`config.mk`:
```
export PLATFORM = asap7
export DESIGN_NAME = sync_fifo
export DESIGN_NICKNAME = d
export VERILOG_FILES = /design/src/rtl/sync_fifo_pkg.sv /design/src/rtl/sync_fifo_mem.sv /design/src/rtl/sync_fifo.sv
export SDC_FILE = /design/constraint.sdc
export NUM_CORES = 1
export LEC_CHECK = 0
export BUFFER_PORTS_ARGS = -buffer_cell BUFx3_ASAP7_75t_R
export CAP_MARGIN = 40
export CORE_UTILIZATION = 43
export CORNER = BC
export CTS_CLUSTER_DIAMETER = 10
export DETAILED_ROUTE_END_ITERATION = 16
export PLACE_DENSITY = 0.6
export SETUP_SLACK_MARGIN = 20.0
export SLEW_MARGIN = 20
export SYNTH_ARGS = -nofsm -noshare
export SYNTH_HDL_FRONTEND = slang
export SYNTH_SLANG_ARGS = --single-unit
```
`constraint.sdc`:
```
# times in ps, capacitances in fF
create_clock -name clk -period 360 [get_ports clk]
set_clock_uncertainty 5 [all_clocks]
set_input_delay 18 -clock clk [delete_from_list [all_inputs] [get_ports clk]]
set_output_delay 18 -clock clk [all_outputs]
set_load 1 [all_outputs]
```
`src/rtl/sync_fifo_pkg.sv`:
```
// Shared types, defaults and width helper for sync_fifo and its RAM.
package sync_fifo_pkg;

    localparam int unsigned DEF_DATA_WIDTH = 8;
    localparam int unsigned DEF_FIFO_SIZE  = 16;

    // Per-cycle accepted operation, encoded as {push_ok, pop_ok}.
    typedef enum logic [1:0] {
        OP_IDLE = 2'b00,
        OP_POP  = 2'b01,
        OP_PUSH = 2'b10,
        OP_BOTH = 2'b11
    } fifo_op_e;

    function automatic int unsigned fifo_clog2(input int unsigned v);
        return (v <= 1) ? 1 : $clog2(v);
    endfunction

endpackage

```
`src/rtl/sync_fifo_mem.sv`:
```
// Simple dual-port RAM for sync_fifo: synchronous write, asynchronous read, not reset.
module sync_fifo_mem #(
    parameter int unsigned DATA_WIDTH = 8,
    parameter int unsigned DEPTH      = 16,
    parameter int unsigned AW         = 4
) (
    input  logic                  clk,
    input  logic                  we,
    input  logic [AW-1:0]         waddr,
    input  logic [DATA_WIDTH-1:0] wdata,
    input  logic [AW-1:0]         raddr,
    output logic [DATA_WIDTH-1:0] rdata
);

    logic [DATA_WIDTH-1:0] mem_q [DEPTH];

    always_ff @(posedge clk) begin
        if (we) begin
            mem_q[waddr] <= wdata;
        end
    end

    assign rdata = mem_q[raddr];

endmodule

```
`src/rtl/sync_fifo.sv`:
```
// Single-clock FIFO of arbitrary depth with occupancy count, level flags and error pulses.
// Define SYNC_FIFO_FWFT_EN for first-word fall-through output; default is registered read.
import sync_fifo_pkg::*;

module sync_fifo #(
    parameter int unsigned DATA_WIDTH         = DEF_DATA_WIDTH,
    parameter int unsigned FIFO_SIZE          = DEF_FIFO_SIZE,
    parameter int unsigned ALMOST_FULL_LEVEL  = 12,
    parameter int unsigned ALMOST_EMPTY_LEVEL = 2
) (
    input  logic                                   clk,
    input  logic                                   rst_n,
    input  logic                                   enable,
    input  logic                                   clear,
    input  logic                                   push,
    input  logic [DATA_WIDTH-1:0]                  in_data,
    input  logic                                   pop,
    output logic [DATA_WIDTH-1:0]                  out_data,
    output logic [fifo_clog2(FIFO_SIZE+1)-1:0]     count,
    output logic                                   empty,
    output logic                                   full,
    output logic                                   almost_empty,
    output logic                                   almost_full,
    output logic                                   pushed_last,
    output logic                                   popped_last,
    output logic                                   overflow,
    output logic                                   underflow
);

    localparam int unsigned CW = fifo_clog2(FIFO_SIZE + 1);
    localparam int unsigned PW = fifo_clog2(FIFO_SIZE);

    logic [PW-1:0]         wr_ptr_q, wr_ptr_d, rd_ptr_q, rd_ptr_d;
    logic [CW-1:0]         count_q, count_d;
    logic                  empty_q, empty_d, full_q, full_d;
    logic                  almost_empty_q, almost_empty_d, almost_full_q, almost_full_d;
    logic                  pushed_last_q, pushed_last_d, popped_last_q, popped_last_d;
    logic                  overflow_q, overflow_d, underflow_q, underflow_d;
    logic                  push_ok, pop_ok, mem_we;
    logic [DATA_WIDTH-1:0] rd_data;
    fifo_op_e              op;

    function automatic logic [PW-1:0] ptr_inc(input logic [PW-1:0] p);
        return (p == PW'(FIFO_SIZE - 1)) ? '0 : p + PW'(1);
    endfunction

    sync_fifo_mem #(
        .DATA_WIDTH (DATA_WIDTH),
        .DEPTH      (FIFO_SIZE),
        .AW         (PW)
    ) u_mem (
        .clk   (clk),
        .we    (mem_we),
        .waddr (wr_ptr_q),
        .wdata (in_data),
        .raddr (rd_ptr_q),
        .rdata (rd_data)
    );

    always_comb begin
        pop_ok  = enable & pop & ~empty_q;
        push_ok = enable & push & (~full_q | pop_ok);
        op      = fifo_op_e'({push_ok, pop_ok});
        mem_we  = push_ok & ~clear & rst_n;

        wr_ptr_d = wr_ptr_q;
        rd_ptr_d = rd_ptr_q;
        count_d  = count_q;
        case (op)
            OP_PUSH: begin
                wr_ptr_d = ptr_inc(wr_ptr_q);
                count_d  = count_q + CW'(1);
            end
            OP_POP: begin
                rd_ptr_d = ptr_inc(rd_ptr_q);
                count_d  = count_q - CW'(1);
            end
            OP_BOTH: begin
                wr_ptr_d = ptr_inc(wr_ptr_q);
                rd_ptr_d = ptr_inc(rd_ptr_q);
            end
            default: ;
        endcase

        empty_d        = (count_d == '0);
        full_d         = (count_d == CW'(FIFO_SIZE));
        almost_empty_d = (32'(count_d) <= ALMOST_EMPTY_LEVEL);
        almost_full_d  = (32'(count_d) >= ALMOST_FULL_LEVEL);
        pushed_last_d  = (op == OP_PUSH) & full_d;
        popped_last_d  = (op == OP_POP) & empty_d;
        overflow_d     = enable & push & ~push_ok;
        underflow_d    = enable & pop & ~pop_ok;

        if (clear) begin
            wr_ptr_d       = '0;
            rd_ptr_d       = '0;
            count_d        = '0;
            empty_d        = 1'b1;
            full_d         = 1'b0;
            almost_empty_d = 1'b1;
            almost_full_d  = 1'b0;
            pushed_last_d  = 1'b0;
            popped_last_d  = 1'b0;
            overflow_d     = 1'b0;
            underflow_d    = 1'b0;
        end
    end

    always_ff @(posedge clk) begin
        if (!rst_n) begin
            wr_ptr_q       <= '0;
            rd_ptr_q       <= '0;
            count_q        <= '0;
            empty_q        <= 1'b1;
            full_q         <= 1'b0;
            almost_empty_q <= 1'b1;
            almost_full_q  <= 1'b0;
            pushed_last_q  <= 1'b0;
            popped_last_q  <= 1'b0;
            overflow_q     <= 1'b0;
            underflow_q    <= 1'b0;
        end else begin
            wr_ptr_q       <= wr_ptr_d;
            rd_ptr_q       <= rd_ptr_d;
            count_q        <= count_d;
            empty_q        <= empty_d;
            full_q         <= full_d;
            almost_empty_q <= almost_empty_d;
            almost_full_q  <= almost_full_d;
            pushed_last_q  <= pushed_last_d;
            popped_last_q  <= popped_last_d;
            overflow_q     <= overflow_d;
            underflow_q    <= underflow_d;
        end
    end

`ifdef SYNC_FIFO_FWFT_EN
    // Head word is read straight from the RAM; the registered empty flag masks stale data.
    assign out_data = empty_q ? '0 : rd_data;
`else
    logic [DATA_WIDTH-1:0] out_data_q, out_data_d;

    always_comb begin
        out_data_d = out_data_q;
        if (clear) begin
            out_data_d = '0;
        end else if (pop_ok) begin
            out_data_d = rd_data;
        end
    end

    always_ff @(posedge clk) begin
        if (!rst_n) begin
            out_data_q <= '0;
        end else begin
            out_data_q <= out_data_d;
        end
    end

    assign out_data = out_data_q;
`endif

    assign count        = count_q;
    assign empty        = empty_q;
    assign full         = full_q;
    assign almost_empty = almost_empty_q;
    assign almost_full  = almost_full_q;
    assign pushed_last  = pushed_last_q;
    assign popped_last  = popped_last_q;
    assign overflow     = overflow_q;
    assign underflow    = underflow_q;

endmodule

```
==> Word level (Yosys, flattened, before mapping) <==
Memories as Yosys holds them, arrays and structs flattened. A register that Yosys moved wholly into a read port is not among the register bits.
Cells that the tools add are included.
{ "totals": {"register_bits": 21, "ramBits": 128, "in_bits": 14, "output_inout_bits": 21, "elab_cells": 50, "memories": 1} }
{ "memory_table": {"columns": ["name", "depth", "word_bits", "rd", "rd_ports_with_merged_regs", "wr", "line_no", "source"], "rows": [
  ["u_mem.mem_q", 16, 8, 1, 1, 1, "sync_fifo_mem.sv:15", "logic [DATA_WIDTH-1:0] mem_q [DEPTH];"]
]} }
{ "classes": {"add_sub_neg": 4, "order_cmp": 2, "n_eq_ne": 6, "mux": 5, "n_bitwise": 17, "n_reduce_logical": 4} }
{ "ops": {"columns": ["cell", "count"], "rows": [
  ["$and A1 B1 Y1", 10],
  ["$pmux W5 S2", 1],
  ["$add A4 B1 Y4 const B", 2],
  ["$eq A4 B4 Y1 const B", 2],
  ["$mux W4", 2],
  ["$not A1 Y1", 6],
  ["$reduce_or A2 Y1", 3],
  ["$add A5 B1 Y5 const B", 1],
  ["$eq A5 B5 Y1 const B", 1],
  ["$ge A5 B4 Y1 const B", 1],
  ["$le A5 B2 Y1 const B", 1],
  ["$logic_not A5 Y1", 1],
  ["$sub A5 B1 Y5 const B", 1],
  ["$eq A2 B2 Y1 const B", 2],
  ["$eq A2 B1 Y1 const B", 1],
  ["$mux W1", 2],
  ["$or A1 B1 Y1", 1]
]} }

==> Logic depth before layout (Yosys ltp) <==
Gate-level depths: netlist of the first run.
{ "depth": {"depth_word": 8, "ltp_mapped": 11, "ltp_nobuf": 9} }

==> Hierarchy <==
Synthesis of the first run repeated with hierarchy kept, for this count alone.
{ "unflattened": {"hier_cells": 846, "hier_area_um2": 110.094} }
{ "modules_own_cells": {"columns": ["module", "instances", "cells_each", "area_per_inst_um2"], "rows": [
  ["sync_fifo_mem", 1, 694, 90.250],
  ["sync_fifo", 1, 152, 19.843]
]} }

==> Least setup slack after synthesis of the first run <==
Ideal clock, no wire load.
{ "synth_timing": {"path_type": "reg-to-reg", "from": "register empty_q, in the netlist empty", "to": "register pushed_last_q, in the netlist pushed_last", "setup_time_ps": 14.9, "arrival_ps": 264.5, "required_ps": 340.1, "slack_ps": 75.6, "path_stages_with_launch": 11, "path_cell_list": "DFFHQNx1 > AND3x4 > BUFx2 > AND2x2 > INVx1 > FAx1 > AND3x1 > AO33x2 > XNOR2x2 > AND3x2 > AND5x1"} }
{ "synth_via": {"elab_chain_cells": 8} }
{ "synth_rtl": {"columns": ["element", "line_no", "source"], "rows": [
  ["from (decl)", "sync_fifo.sv:35", "logic empty_q, empty_d, full_q, full_d;"],
  ["from (signal assigned)", "sync_fifo.sv:126", "empty_q <= empty_d;"],
  ["$not A1 Y1 (*)", "sync_fifo.sv:61", "pop_ok = enable & pop & ~empty_q;"],
  ["$and A1 B1 Y1 (*)", "sync_fifo.sv:61", null],
  ["$or A1 B1 Y1", "sync_fifo.sv:62", "push_ok = enable & push & (~full_q | pop_ok);"],
  ["$and A1 B1 Y1", "sync_fifo.sv:62", null],
  ["$eq A2 B1 Y1 or $eq A2 B2 Y1 (tied branches)", "sync_fifo.sv:69, sync_fifo.sv:89", null],
  ["$pmux W5 S2", "sync_fifo.sv:69", "case (op)"],
  ["$eq A5 B5 Y1", "sync_fifo.sv:86", "full_d = (count_d == CW'(FIFO_SIZE));"],
  ["$and A1 B1 Y1 (*)", "sync_fifo.sv:89", "pushed_last_d = (op == OP_PUSH) & full_d;"],
  ["to (signal assigned)", "sync_fifo.sv:130", "pushed_last_q <= pushed_last_d;"],
  ["to (decl)", "sync_fifo.sv:37", "logic pushed_last_q, pushed_last_d, popped_last_q, popped_last_d;"]
]} }
Every way passes the cells marked *; elsewhere a longest branch is shown, timed or not.
A chain may end at the register's enable or synchronous reset.

==> Worst setup path after layout of the first run <==
Ends and elaborated chain as after synthesis.

==> results of run 1 <==
==> cells by family after synthesis <==
| kind of cell | synth area share (%) |
|---|---|
| simple gates | 23.84 |
| compound gates | 24.03 |
| flops | 42.44 |
| buf+inv | 8.300 |
| xor+xnor | 1.190 |
| fa+ha+maj | 0.1892 |
==> power groups by stage <==
stage / sequential, mW / clock (mW) / combinational (mW)
2_1_floorplan: 0.719 / 0 / 0.0787
3_3_place_gp: 0.719 / 0 / 0.0945
3_5_place_dp: 0.720 / 0 / 0.0951
4_1_cts: 0.698 / 0.752 / 0.102
5_1_grt: 0.698 / 0.773 / 0.107
6_report: 0.697 / 0.746 / 0.102
==> registers in the layout, indices dropped and copies added (netlist names) <==
signal / count
u_mem.mem_q: 128
out_data: 8
count: 5
rd_ptr_q: 4
wr_ptr_q: 4
almost_empty: 1
almost_full: 1
empty: 1
full: 1
overflow: 1
popped_last: 1
pushed_last: 1
underflow: 1
==> routing by layer <==
layer | global-route usage, % | vias up | wire (um)
M6 | 0 | 0 | 0
M7 | 0 | - | 0
M3 | 15.68 | 333 | 998
M5 | 1.623 | 0 | 25
M2 | 20.29 | 3970 | 948
M4 | 1.875 | 26 | 170
M1 | - | 2801 | -
==> synthesized netlist by cell type, types with 2 or more instances <==
library cell          count  area, sq um
AO32x1_ASAP7_75t_R        2       0.2333
AND4x1_ASAP7_75t_R       13        1.327
AND2x4_ASAP7_75t_R        2       0.2916
AND5x1_ASAP7_75t_R        4       0.4666
AND3x1_ASAP7_75t_R        8       0.6998
BUFx2_ASAP7_75t_R        37        2.697
OA211x2_ASAP7_75t_R      46        5.365
NAND2x1_ASAP7_75t_R     100        8.748
AO21x2_ASAP7_75t_R        6       0.6124
NAND3x1_ASAP7_75t_R       3       0.4811
NOR2x1_ASAP7_75t_R       74        6.474
AO21x1_ASAP7_75t_R       97        8.486
OR3x1_ASAP7_75t_R        16        1.400
AND5x2_ASAP7_75t_R        2       0.5832
OR4x1_ASAP7_75t_R         8       0.8165
AO31x2_ASAP7_75t_R        2       0.4666
BUFx3_ASAP7_75t_R        16        1.400
AOI221x1_ASAP7_75t_R     14        2.858
BUFx6f_ASAP7_75t_R        5       0.7290
OA21x2_ASAP7_75t_R       57        5.817
INVx1_ASAP7_75t_R        69        3.018
AO221x1_ASAP7_75t_R       7        1.021
OAI21x1_ASAP7_75t_R       4       0.4666
BUFx12f_ASAP7_75t_R       4        1.050
XNOR2x2_ASAP7_75t_R       8        1.283
DFFHQNx1_ASAP7_75t_R    157        45.78
AND2x2_ASAP7_75t_R       43        3.762
==> timing repair <==
item | CTS | global route
resized for setup | 0 | 0
hold endpoints to repair | 140 | 0
hold buffers | 30 | 0
==> final cells by class <==
class / instances / area [sq um] / share of cell area, %
clock buffers: 26 / 5.803 / 4.939
clock inverters: 6 / 0.8311 / 0.7073
inverters: 70 / 3.076 / 2.618
multi-input cells: 526 / 53.13 / 45.22
flip-flops and latches: 157 / 45.80 / 38.98
well taps: 116 / 3.383 / 2.879
repair buffers: 67 / 5.482 / 4.666
==> placed cells by master (no fill, tap or decap), drive strengths merged, types with 2 or more instances in the layout <==
master  synthesis  layout
NAND3           3       3
AND5            6       6
OA21           57      57
BUF            62      93
INV            70      75
AO32            2       2
AND3           10      10
AND4           14      14
OR3            16      16
NOR2           74      74
OAI21           4       4
OR4             8       8
AO31            2       2
NAND2         100     100
DFFHQN        157     157
OA211          46      46
AO21          103     103
AOI221         14      14
AND2           45      45
AO221           7       7
XNOR2           8       8
==> worst min path at each step <==
stage          start         to  cells after the start
2_1_floorplan    pop  underflow                      1
3_3_place_gp     pop  underflow                      2
3_5_place_dp     pop  underflow                      2
4_1_cts          pop  underflow                      5
5_1_grt          pop  underflow                      5
6_report         pop  underflow                      5
==> worst max-delay path: cells and delay by family, from the launching register on <==
family	cells	cell delay, ps
flops	1	52
fa+ha+maj	1	24
xor+xnor	1	23
simple gates	4	113
compound gates	1	31
buf+inv	2	21
==> stage by stage <==
stage | utilization (%) | setup WS (ps)
6_report | 47.59 | 80.69
5_1_grt | 47.59 | 75.39
4_1_cts | 47.59 | 82.31
3_5_place_dp | 44.01 | 80.23
3_3_place_gp | 44.01 | 84.91
2_1_floorplan | - | 75.63
==> qor.txt, run 1 <==
All-Layer GR Usage = 8.074%
Final cell count without fillers = 968
Final Wtd Congestion = 0.5422
IO Count = 35
Measured slew at the worst slew-check pin = 146.4 ps
Remaining global-route overflow = 0
Power share of the clock group = 48.3%
Combinational share of power = 6.6%
Total power = 1.546 mW
Flop pwr share = 45.1%
Maximum number of pins on one net before global-route repair = 103
Distinct cell type count after synthesis = 38
Number of core rows = 58
Final hold violation count = 0
RSZ-0062 raised after global routing = no
Share of cells above drive strength 1 = 31.92%
Synthesized net count = 830
CP peak stage delay = 52 ps
Final clock period utilization by the worst path = 77.59%
Fin crit period = 279.3 ps
Post-route DRC = 0
Root Buffer Master = BUFx4_ASAP7_75t_R
Fmax achieved = 3.580 GHz
R2r worst-path depth = 9
Avg Cell Area, Syn = 0.1323 sq um
Flip-flop cell with the highest count after synthesis = DFFHQNx1_ASAP7_75t_R
Count of endpoints failing setup in the final report = 0
Standard cell area after detailed placement = 108.7 sq um
Slew HR = 54.25%
Layout Area Growth over Synthesis = 8.934%
Cell breakdown of the critical path = AND3x4, AND2x2, INVx1, FAx1, INVx1, AO33x2, XNOR2x2, AND3x2, AND5x1
Asr flop ratio synth = 0%
Netlist Area Pre-Place = 107.9 sq um
Die Y-Extent = 17.84 um
Cell internal power dissipation = 1.209 mW
Number of sinks handled by clock tree synthesis = 157
Htree depth = 4
Worst hold slack across all endpoints = 2.420 ps
Global-route wire length before repair = 3295 um
Element type at the critical path start = flip-flop
P_sw = 0.3364 mW
Top cell by count, worst path = INVx1_ASAP7_75t_R
Category of the most critical setup path = reg -> reg
Number of synthesized register bits = 157
Final-report max-slew violation count = 0
Synth Warn # = 1
Share of synthesized area occupied by flip-flops and latches = 42.44%
Outcome = complete, no violations
Start of the worst register-to-register path = empty
Switching share of total power = 21.76%
IO Port Bufs = 34
Core region area = 246.9 sq um
Routed via count divided by cell count = 7.366
MaxCap Viol Count = 0
Source of the critical timing path = empty
Critical path arrival = 328 ps
Critical Path Fanout Max = 15
Starting utilization of the core area = 43.68%
Total CTS buffers = 17
Required time of the critical path = 409 ps
Count of filler cells inserted in the layout = 1,187
Clock input transition at the sequential cells of the worst setup and hold paths = 13 ps
Number of DRC violations after detailed-routing iteration 0 = 162
Type of element capturing the critical path = flip-flop
Number of antenna cells inserted = 0
CP endpoint = pushed_last
Number of cells produced by synthesis = 815
Insertion delay to the later sink of the worst-skew pair = 64 ps
Number of cells after detailed placement = 906
CTS tree = built
Crit-path slowest cell = DFFHQNx1_ASAP7_75t_R
Largest buffer count on any clock path = 2
Static leakage = 79.71 nW
Post-route ant nets = 0
Overall via count from detail_route = 7,130
Post-route design area = 117.5 sq um
Die outline width = 17.84 um
Vias in the first global route = 6,303
DP Wirelength = 1418 um
Aggregate negative setup slack = 0 ps
Path type of the worst min-delay path = in -> reg
R2R setup slack = 81 ps
DRT Pass-1 Iters = 5
Worst R2R End = pushed_last
Net count reported at finish = 854
Worst IR Drop VDD = 3839 uV
Pwr Density = 13,160 nW/um^2
Overall routed net length = 2142 um
Die Area = 318.2 sq um
Average wire length per cell after detail routing = 2.213 um
Setup fix buffers added after clock tree synthesis = 0
(Power assumes the default switching activity.)
==> run 2: changes to the inputs <==
- clock period: 360 -> 290 ps (I/O delays scaled with it)
==> run 2 against run 1 <==
Effect of this change:
- worst setup slack lost 51 ps
- clock power grew 19%
- power grew 22%
- sequential share of layout area shrank 0.31 points
- core utilization grew 0.40 points
- wire length shrank 0.56%
- critical path type unchanged
- critical endpoint is now popped_last
==> qor.txt, run 2 (synthesis gave the netlist of run 1 again) <==
Outcome = complete, no violations
Critical path arrival = 309 ps
Core region area = 246.9 sq um
Critical Path Fanout Max = 5
Most frequent cells in the layout = DFFHQNx1_ASAP7_75t_R, NAND2x1_ASAP7_75t_R, AO21x1_ASAP7_75t_R, NOR2x1_ASAP7_75t_R, INVx1_ASAP7_75t_R
IO Count = 35
Final hold violation count = 0
Global-route wire length before repair = 3356 um
Die Area = 318.2 sq um
Type of element capturing the critical path = flip-flop
Top cell by count, worst path = AND3x4_ASAP7_75t_R
Count of endpoints failing setup in the final report = 0
Clock input transition at the sequential cells of the worst setup and hold paths = 15 ps
Final cell count without fillers = 981
Static leakage = 81.06 nW
Htree depth = 4
Die outline width = 17.84 um
Overall routed net length = 2130 um
All-Layer GR Usage = 8.177%
Largest Register = u_mem.mem_q
Source of the critical timing path = empty
Number of flip-flops in the largest register = 128
Fmax achieved = 3.846 GHz
Root Buffer Master = BUFx4_ASAP7_75t_R
Post-route ant nets = 0
Post-route DRC = 0
MaxCap Viol Count = 0
Number of cells after detailed placement = 914
Power share of the clock group = 47.2%
Fin crit period = 260.0 ps
CTS tree = built
RSZ-0062 raised after global routing = no
Switching share of total power = 22.13%
Worst IR Drop VDD = 4651 uV
Aggregate negative setup slack = 0 ps
Count of filler cells inserted in the layout = 1,167
Number of DRC violations after detailed-routing iteration 0 = 144
Cell internal power dissipation = 1.466 mW
Number of sinks handled by clock tree synthesis = 157
DP Wirelength = 1451 um
FF+latch area = 45.81 sq um
Average wire length per cell after detail routing = 2.171 um
Net count reported at finish = 867
P_sw = 0.4165 mW
Slew HR = 63.73%
Flop pwr share = 46.0%
Final clock period utilization by the worst path = 89.65%
Total area of multi-input combinational cells = 53.23 sq um
Worst hold slack across all endpoints = 2.063 ps
Post-layout util = 47.99%
Combinational share of power = 6.8%
Hold Path Origin = in_data[2]
Vias in the first global route = 6,443
Layout Area Growth over Synthesis = 9.854%
Largest buffer count on any clock path = 2
Number of core rows = 58
R2R setup slack = 30 ps
Category of the most critical setup path = reg -> reg
Share of cells above drive strength 1 = 33.18%
Total CTS buffers = 17
Starting utilization of the core area = 43.68%
Required time of the critical path = 339 ps
Measured slew at the worst slew-check pin = 116.1 ps
Path type of the worst min-delay path = in -> reg
CP peak stage delay = 51 ps
Overall via count from detail_route = 7,228
Final-report max-slew violation count = 0
Start of the worst register-to-register path = empty
Most common library cell in the layout ignoring fill and taps = DFFHQNx1_ASAP7_75t_R
Routed via count divided by cell count = 7.368
Element type at the critical path start = flip-flop
Post-cts gate resize count = 0
IO Port Bufs = 34
Insertion delay to the later sink of the worst-skew pair = 62 ps
Cell breakdown of the critical path = AND3x4, AND2x2, INVx2, FAx1, AND3x1, AO33x2, XNOR2x2, AND3x4, AND5x1
Die Y-Extent = 17.84 um
Total power = 1.882 mW
Final Wtd Congestion = 0.5621
Number of antenna cells inserted = 0
Crit-path slowest cell = DFFHQNx2_ASAP7_75t_R
Remaining global-route overflow = 0
Pwr Density = 15,880 nW/um^2
DRT Pass-1 Iters = 4
Maximum number of pins on one net before global-route repair = 45
[run 2: cell types whose count changed in the layout (fill, tap and decap cells not counted), sizes merged]
cell | before | now
BUF | 93 | 105
INV | 75 | 76
[run 2: worst paths after layout]
path / to / cells after the start
max reg2reg: popped_last / 9
max: popped_last / 9
min: u_mem.mem_q[4][2] / 4
min reg2reg: u_mem.mem_q[10][6] / 1
[run 2: layout make-up]
class | count | area share, %
well taps | 116 | 2.855
inverters | 70 | 2.609
clock buffers | 25 | 4.602
repair buffers | 80 | 5.599
clock inverters | 7 | 0.7506
flip-flops and latches | 157 | 38.66
multi-input cells | 526 | 44.92
[run 2: per-stage QoR]
stage	setup slack (ps)	instance area, sq um
floorplan	20.52	108.1
global placement	22.42	109.6
detailed placement	20.35	109.6
CTS	23.02	118.3
global route	25.78	118.5
finish	30.01	118.5
[run 2: timing repair]
item | CTS | global route
hold buffers | 33 | 0
hold endpoints to repair | 148 | 0
endpoints found under the setup margin | 0 | 2
setup buffers | 0 | 2
[run 2: power by group through the flow]
stage                     logic, mW  registers (mW)  clock network [mW]
final                         0.128           0.866               0.888
after global routing          0.134           0.866               0.922
after CTS                     0.128           0.866               0.896
after detailed placement      0.119           0.893                   0
after global placement        0.118           0.893                   0
after floorplan              0.0981           0.892                   0
[run 2: layer usage]
metal | share of wire, % | wire (um) | GRT usage, % | vias up
M7 | 0 | 0 | 0 | -
M6 | 0 | 0 | 0 | 0
M5 | 1.5 | 31 | 1.724 | 0
M4 | 9.0 | 192 | 2.435 | 28
M3 | 46 | 988 | 15.49 | 361
M2 | 43 | 918 | 20.44 | 4012
M1 | - | - | - | 2827
[run 2: worst max-delay path, delay by kind of cell, from the launching register on]
family | cells | cell delay, ps
AND/OR/NAND/NOR | 5 | 120
XOR/XNOR | 1 | 24
flip-flops | 1 | 51
adder cells (fa/ha/maj) | 1 | 22
buffers and inverters | 1 | 6
AO/OA/AOI/OAI | 1 | 22
==> run 3: changes to the inputs <==
- PLACE_DENSITY: 0.6 -> unset
- PLACE_DENSITY_LB_ADDON: unset -> 0.3
- clock period: 290 -> 270 ps (I/O delays scaled with it)
==> run 3 against run 2 <==
Effect of this change:
- final cell count up 0.92%
- power increased by 7.4%
- non-clock buffer count grew 10
- hold slack got worse by 1.2 ps
- critical path depth decreased by 4
- clock-buffer cell count decreased by 2
- design area increased by 1.2%
- global-route usage decreased by 0.23 points
- clock power increased by 7.4%
- critical endpoint is now out_data[4]
==> qor.txt, run 3 (synthesis gave the netlist of run 1 again) <==
Element type at the critical path start = flip-flop
M2 track utilization from global routing = 20.41%
Destination of the worst hold path = u_mem.mem_q[0][4]
Final clock period utilization by the worst path = 90.86%
Type of element capturing the critical path = flip-flop
Fmax achieved = 4.076 GHz
Number of flip-flops in the largest register = 128
Average wire length per cell after detail routing = 2.119 um
Top cell by count, worst path = OA211x2_ASAP7_75t_R
Maximum number of pins on one net before global-route repair = 60
Final hold violation count = 0
Final-report max-slew violation count = 0
Total CTS buffers = 17
Post-cts gate resize count = 0
RSZ-0062 raised after global routing = no
Worst IR Drop VDD = 6405 uV
Total power = 2.021 mW
Final Wtd Congestion = 0.5305
Core region area = 246.9 sq um
M4 track demand over resource in global routing = 1.790%
Global-route wire length before repair = 3248 um
Static leakage = 83.69 nW
Start of the worst register-to-register path = rd_ptr_q[0]
Flop pwr share = 46.0%
Starting utilization of the core area = 43.68%
Die Area = 318.2 sq um
Number of DRC violations after detailed-routing iteration 0 = 103
DP Wirelength = 1334 um
Root Buffer Master = BUFx4_ASAP7_75t_R
Count of endpoints failing setup in the final report = 0
Vias in the first global route = 6,099
Most common library cell in the layout ignoring fill and taps = DFFHQNx1_ASAP7_75t_R
Critical Path Fanout Max = 59
CP bufs+invs = 1
Clock input transition at the sequential cells of the worst setup and hold paths = 14 ps
Category of the most critical setup path = reg -> reg
Required time of the critical path = 324 ps
Routed via count divided by cell count = 7.188
All-Layer GR Usage = 7.950%
Number of sinks handled by clock tree synthesis = 157
P_sw = 0.4485 mW
Number of antenna cells inserted = 0
Worst R2R End = out_data[4]
CP peak stage delay = 58 ps
Layout Area Growth over Synthesis = 11.19%
IO Count = 35
Hold path depth = 4
Cell internal power dissipation = 1.572 mW
Outcome = complete, no violations
Number of cells after detailed placement = 922
Switching share of total power = 22.19%
Die Y-Extent = 17.84 um
Post-layout util = 48.57%
Critical path arrival = 299 ps
Crit-path slowest cell = DFFHQNx2_ASAP7_75t_R
Overall routed net length = 2098 um
Hold Path Origin = in_data[4]
Cell class contributing the biggest share of worst-path delay = compound AO/OA/AOI/OAI gates
CTS tree = built
Share of cells above drive strength 1 = 34.10%
Path type of the worst min-delay path = in -> reg
DRT Pass-1 Iters = 4
R2r worst-path depth = 5
Number of core rows = 58
Combinational share of power = 6.7%
Most frequent cells in the layout = DFFHQNx1_ASAP7_75t_R, NAND2x1_ASAP7_75t_R, AO21x1_ASAP7_75t_R, NOR2x1_ASAP7_75t_R, INVx1_ASAP7_75t_R
Power share of the clock group = 47.2%
Slew HR = 63.59%
R2R setup slack = 25 ps
Net count reported at finish = 877
Htree depth = 4
Final cell count without fillers = 990
M3 routing resource usage after global routing = 15.18%
Cell breakdown of the critical path = BUFx24, OA211x2, OR3x1, AO221x1, OA211x2
Remaining global-route overflow = 0
Die outline width = 17.84 um
Measured slew at the worst slew-check pin = 116.5 ps
Insertion delay to the later sink of the worst-skew pair = 63 ps
Post-route ant nets = 0
Post-route DRC = 0
IO Port Bufs = 34
Aggregate negative setup slack = 0 ps
Overall via count from detail_route = 7,116
Fin crit period = 245.3 ps
Pwr Density = 16,850 nW/um^2
Worst hold slack across all endpoints = 0.9086 ps
Source of the critical timing path = rd_ptr_q[0]
Largest buffer count on any clock path = 2
MaxCap Viol Count = 0
Most Used Layer, Global Route = M2
Largest Register = u_mem.mem_q
==> run 3: changes by cell type in the layout (fill, tap and decap cells not counted) <==
cell,previous run,this run
AND2x2_ASAP7_75t_R,43,42
AND2x4_ASAP7_75t_R,2,3
AND5x1_ASAP7_75t_R,4,2
AND5x2_ASAP7_75t_R,2,4
BUFx12_ASAP7_75t_R,2,0
BUFx2_ASAP7_75t_R,34,33
BUFx24_ASAP7_75t_R,3,5
BUFx3_ASAP7_75t_R,45,53
BUFx6f_ASAP7_75t_R,2,3
CKINVDCx5p33_ASAP7_75t_R,1,0
INVx3_ASAP7_75t_R,2,3
INVx5_ASAP7_75t_R,3,4
==> run 3: worst max-delay path by stage <==
| stage | end | slack (ps) | cells past startpoint |
|---|---|---|---|
| 2_1_floorplan | pushed_last | 6 | 10 |
| 3_3_place_gp | popped_last | 31 | 9 |
| 3_5_place_dp | pushed_last | 28 | 9 |
| 4_1_cts | popped_last | 30 | 9 |
| 5_1_grt | out_data[5] | 23 | 5 |
| 6_report | out_data[4] | 25 | 5 |
==> run 3: area by class of cell <==
| class | count | area, sq um |
|---|---|---|
| inverter | 70 | 3.091 |
| sequential | 157 | 45.81 |
| tap | 116 | 3.383 |
| clock buffer | 23 | 5.351 |
| clock inverter | 8 | 0.7436 |
| multi-input combinational | 526 | 53.64 |
| fill | 1223 | 127.0 |
| timing repair buffer | 90 | 7.917 |
==> run 3: stage by stage <==
step	worst slack [ps]	instance area, sq um
finish	24.68	119.9
global placement	30.92	111.1
CTS	30.07	119.5
floorplan	6.180	108.5
global route	22.93	119.9
detailed placement	28.10	111.1
==> run 3: metal layers <==
| metal | part of all wire [%] | routed length (um) | vias to the layer above |
|---|---|---|---|
| M1 | - | - | 2846 |
| M2 | 45 | 935 | 3921 |
| M3 | 47 | 988 | 320 |
| M4 | 7.1 | 148 | 29 |
| M5 | 1.2 | 26 | 0 |
| M6 | 0 | 0 | 0 |
| M7 | 0 | 0 | - |
==> run 3: worst reg2reg max path, delay by kind of cell, from the launching register on <==
family / cells / stage delay (ps)
AOI/OAI and AO/OA: 3 / 124
buffers and inverters: 1 / 32
DFF: 1 / 58
and+or+nand+nor: 1 / 23
==> run 3: power groups by stage <==
stage / Clock [mW] / Sequential [mW] / Combinational [mW]
2_1_floorplan: 0 / 0.958 / 0.106
3_3_place_gp: 0 / 0.961 / 0.124
3_5_place_dp: 0 / 0.960 / 0.125
4_1_cts: 0.959 / 0.931 / 0.136
5_1_grt: 0.985 / 0.931 / 0.142
6_report: 0.954 / 0.930 / 0.136
==> run 3: repair_timing <==
action	CTS	global route
endpoints found under the hold margin	139	4
hold buffers	32	1
endpoints found under the setup margin	0	4
setup buffers	0	4
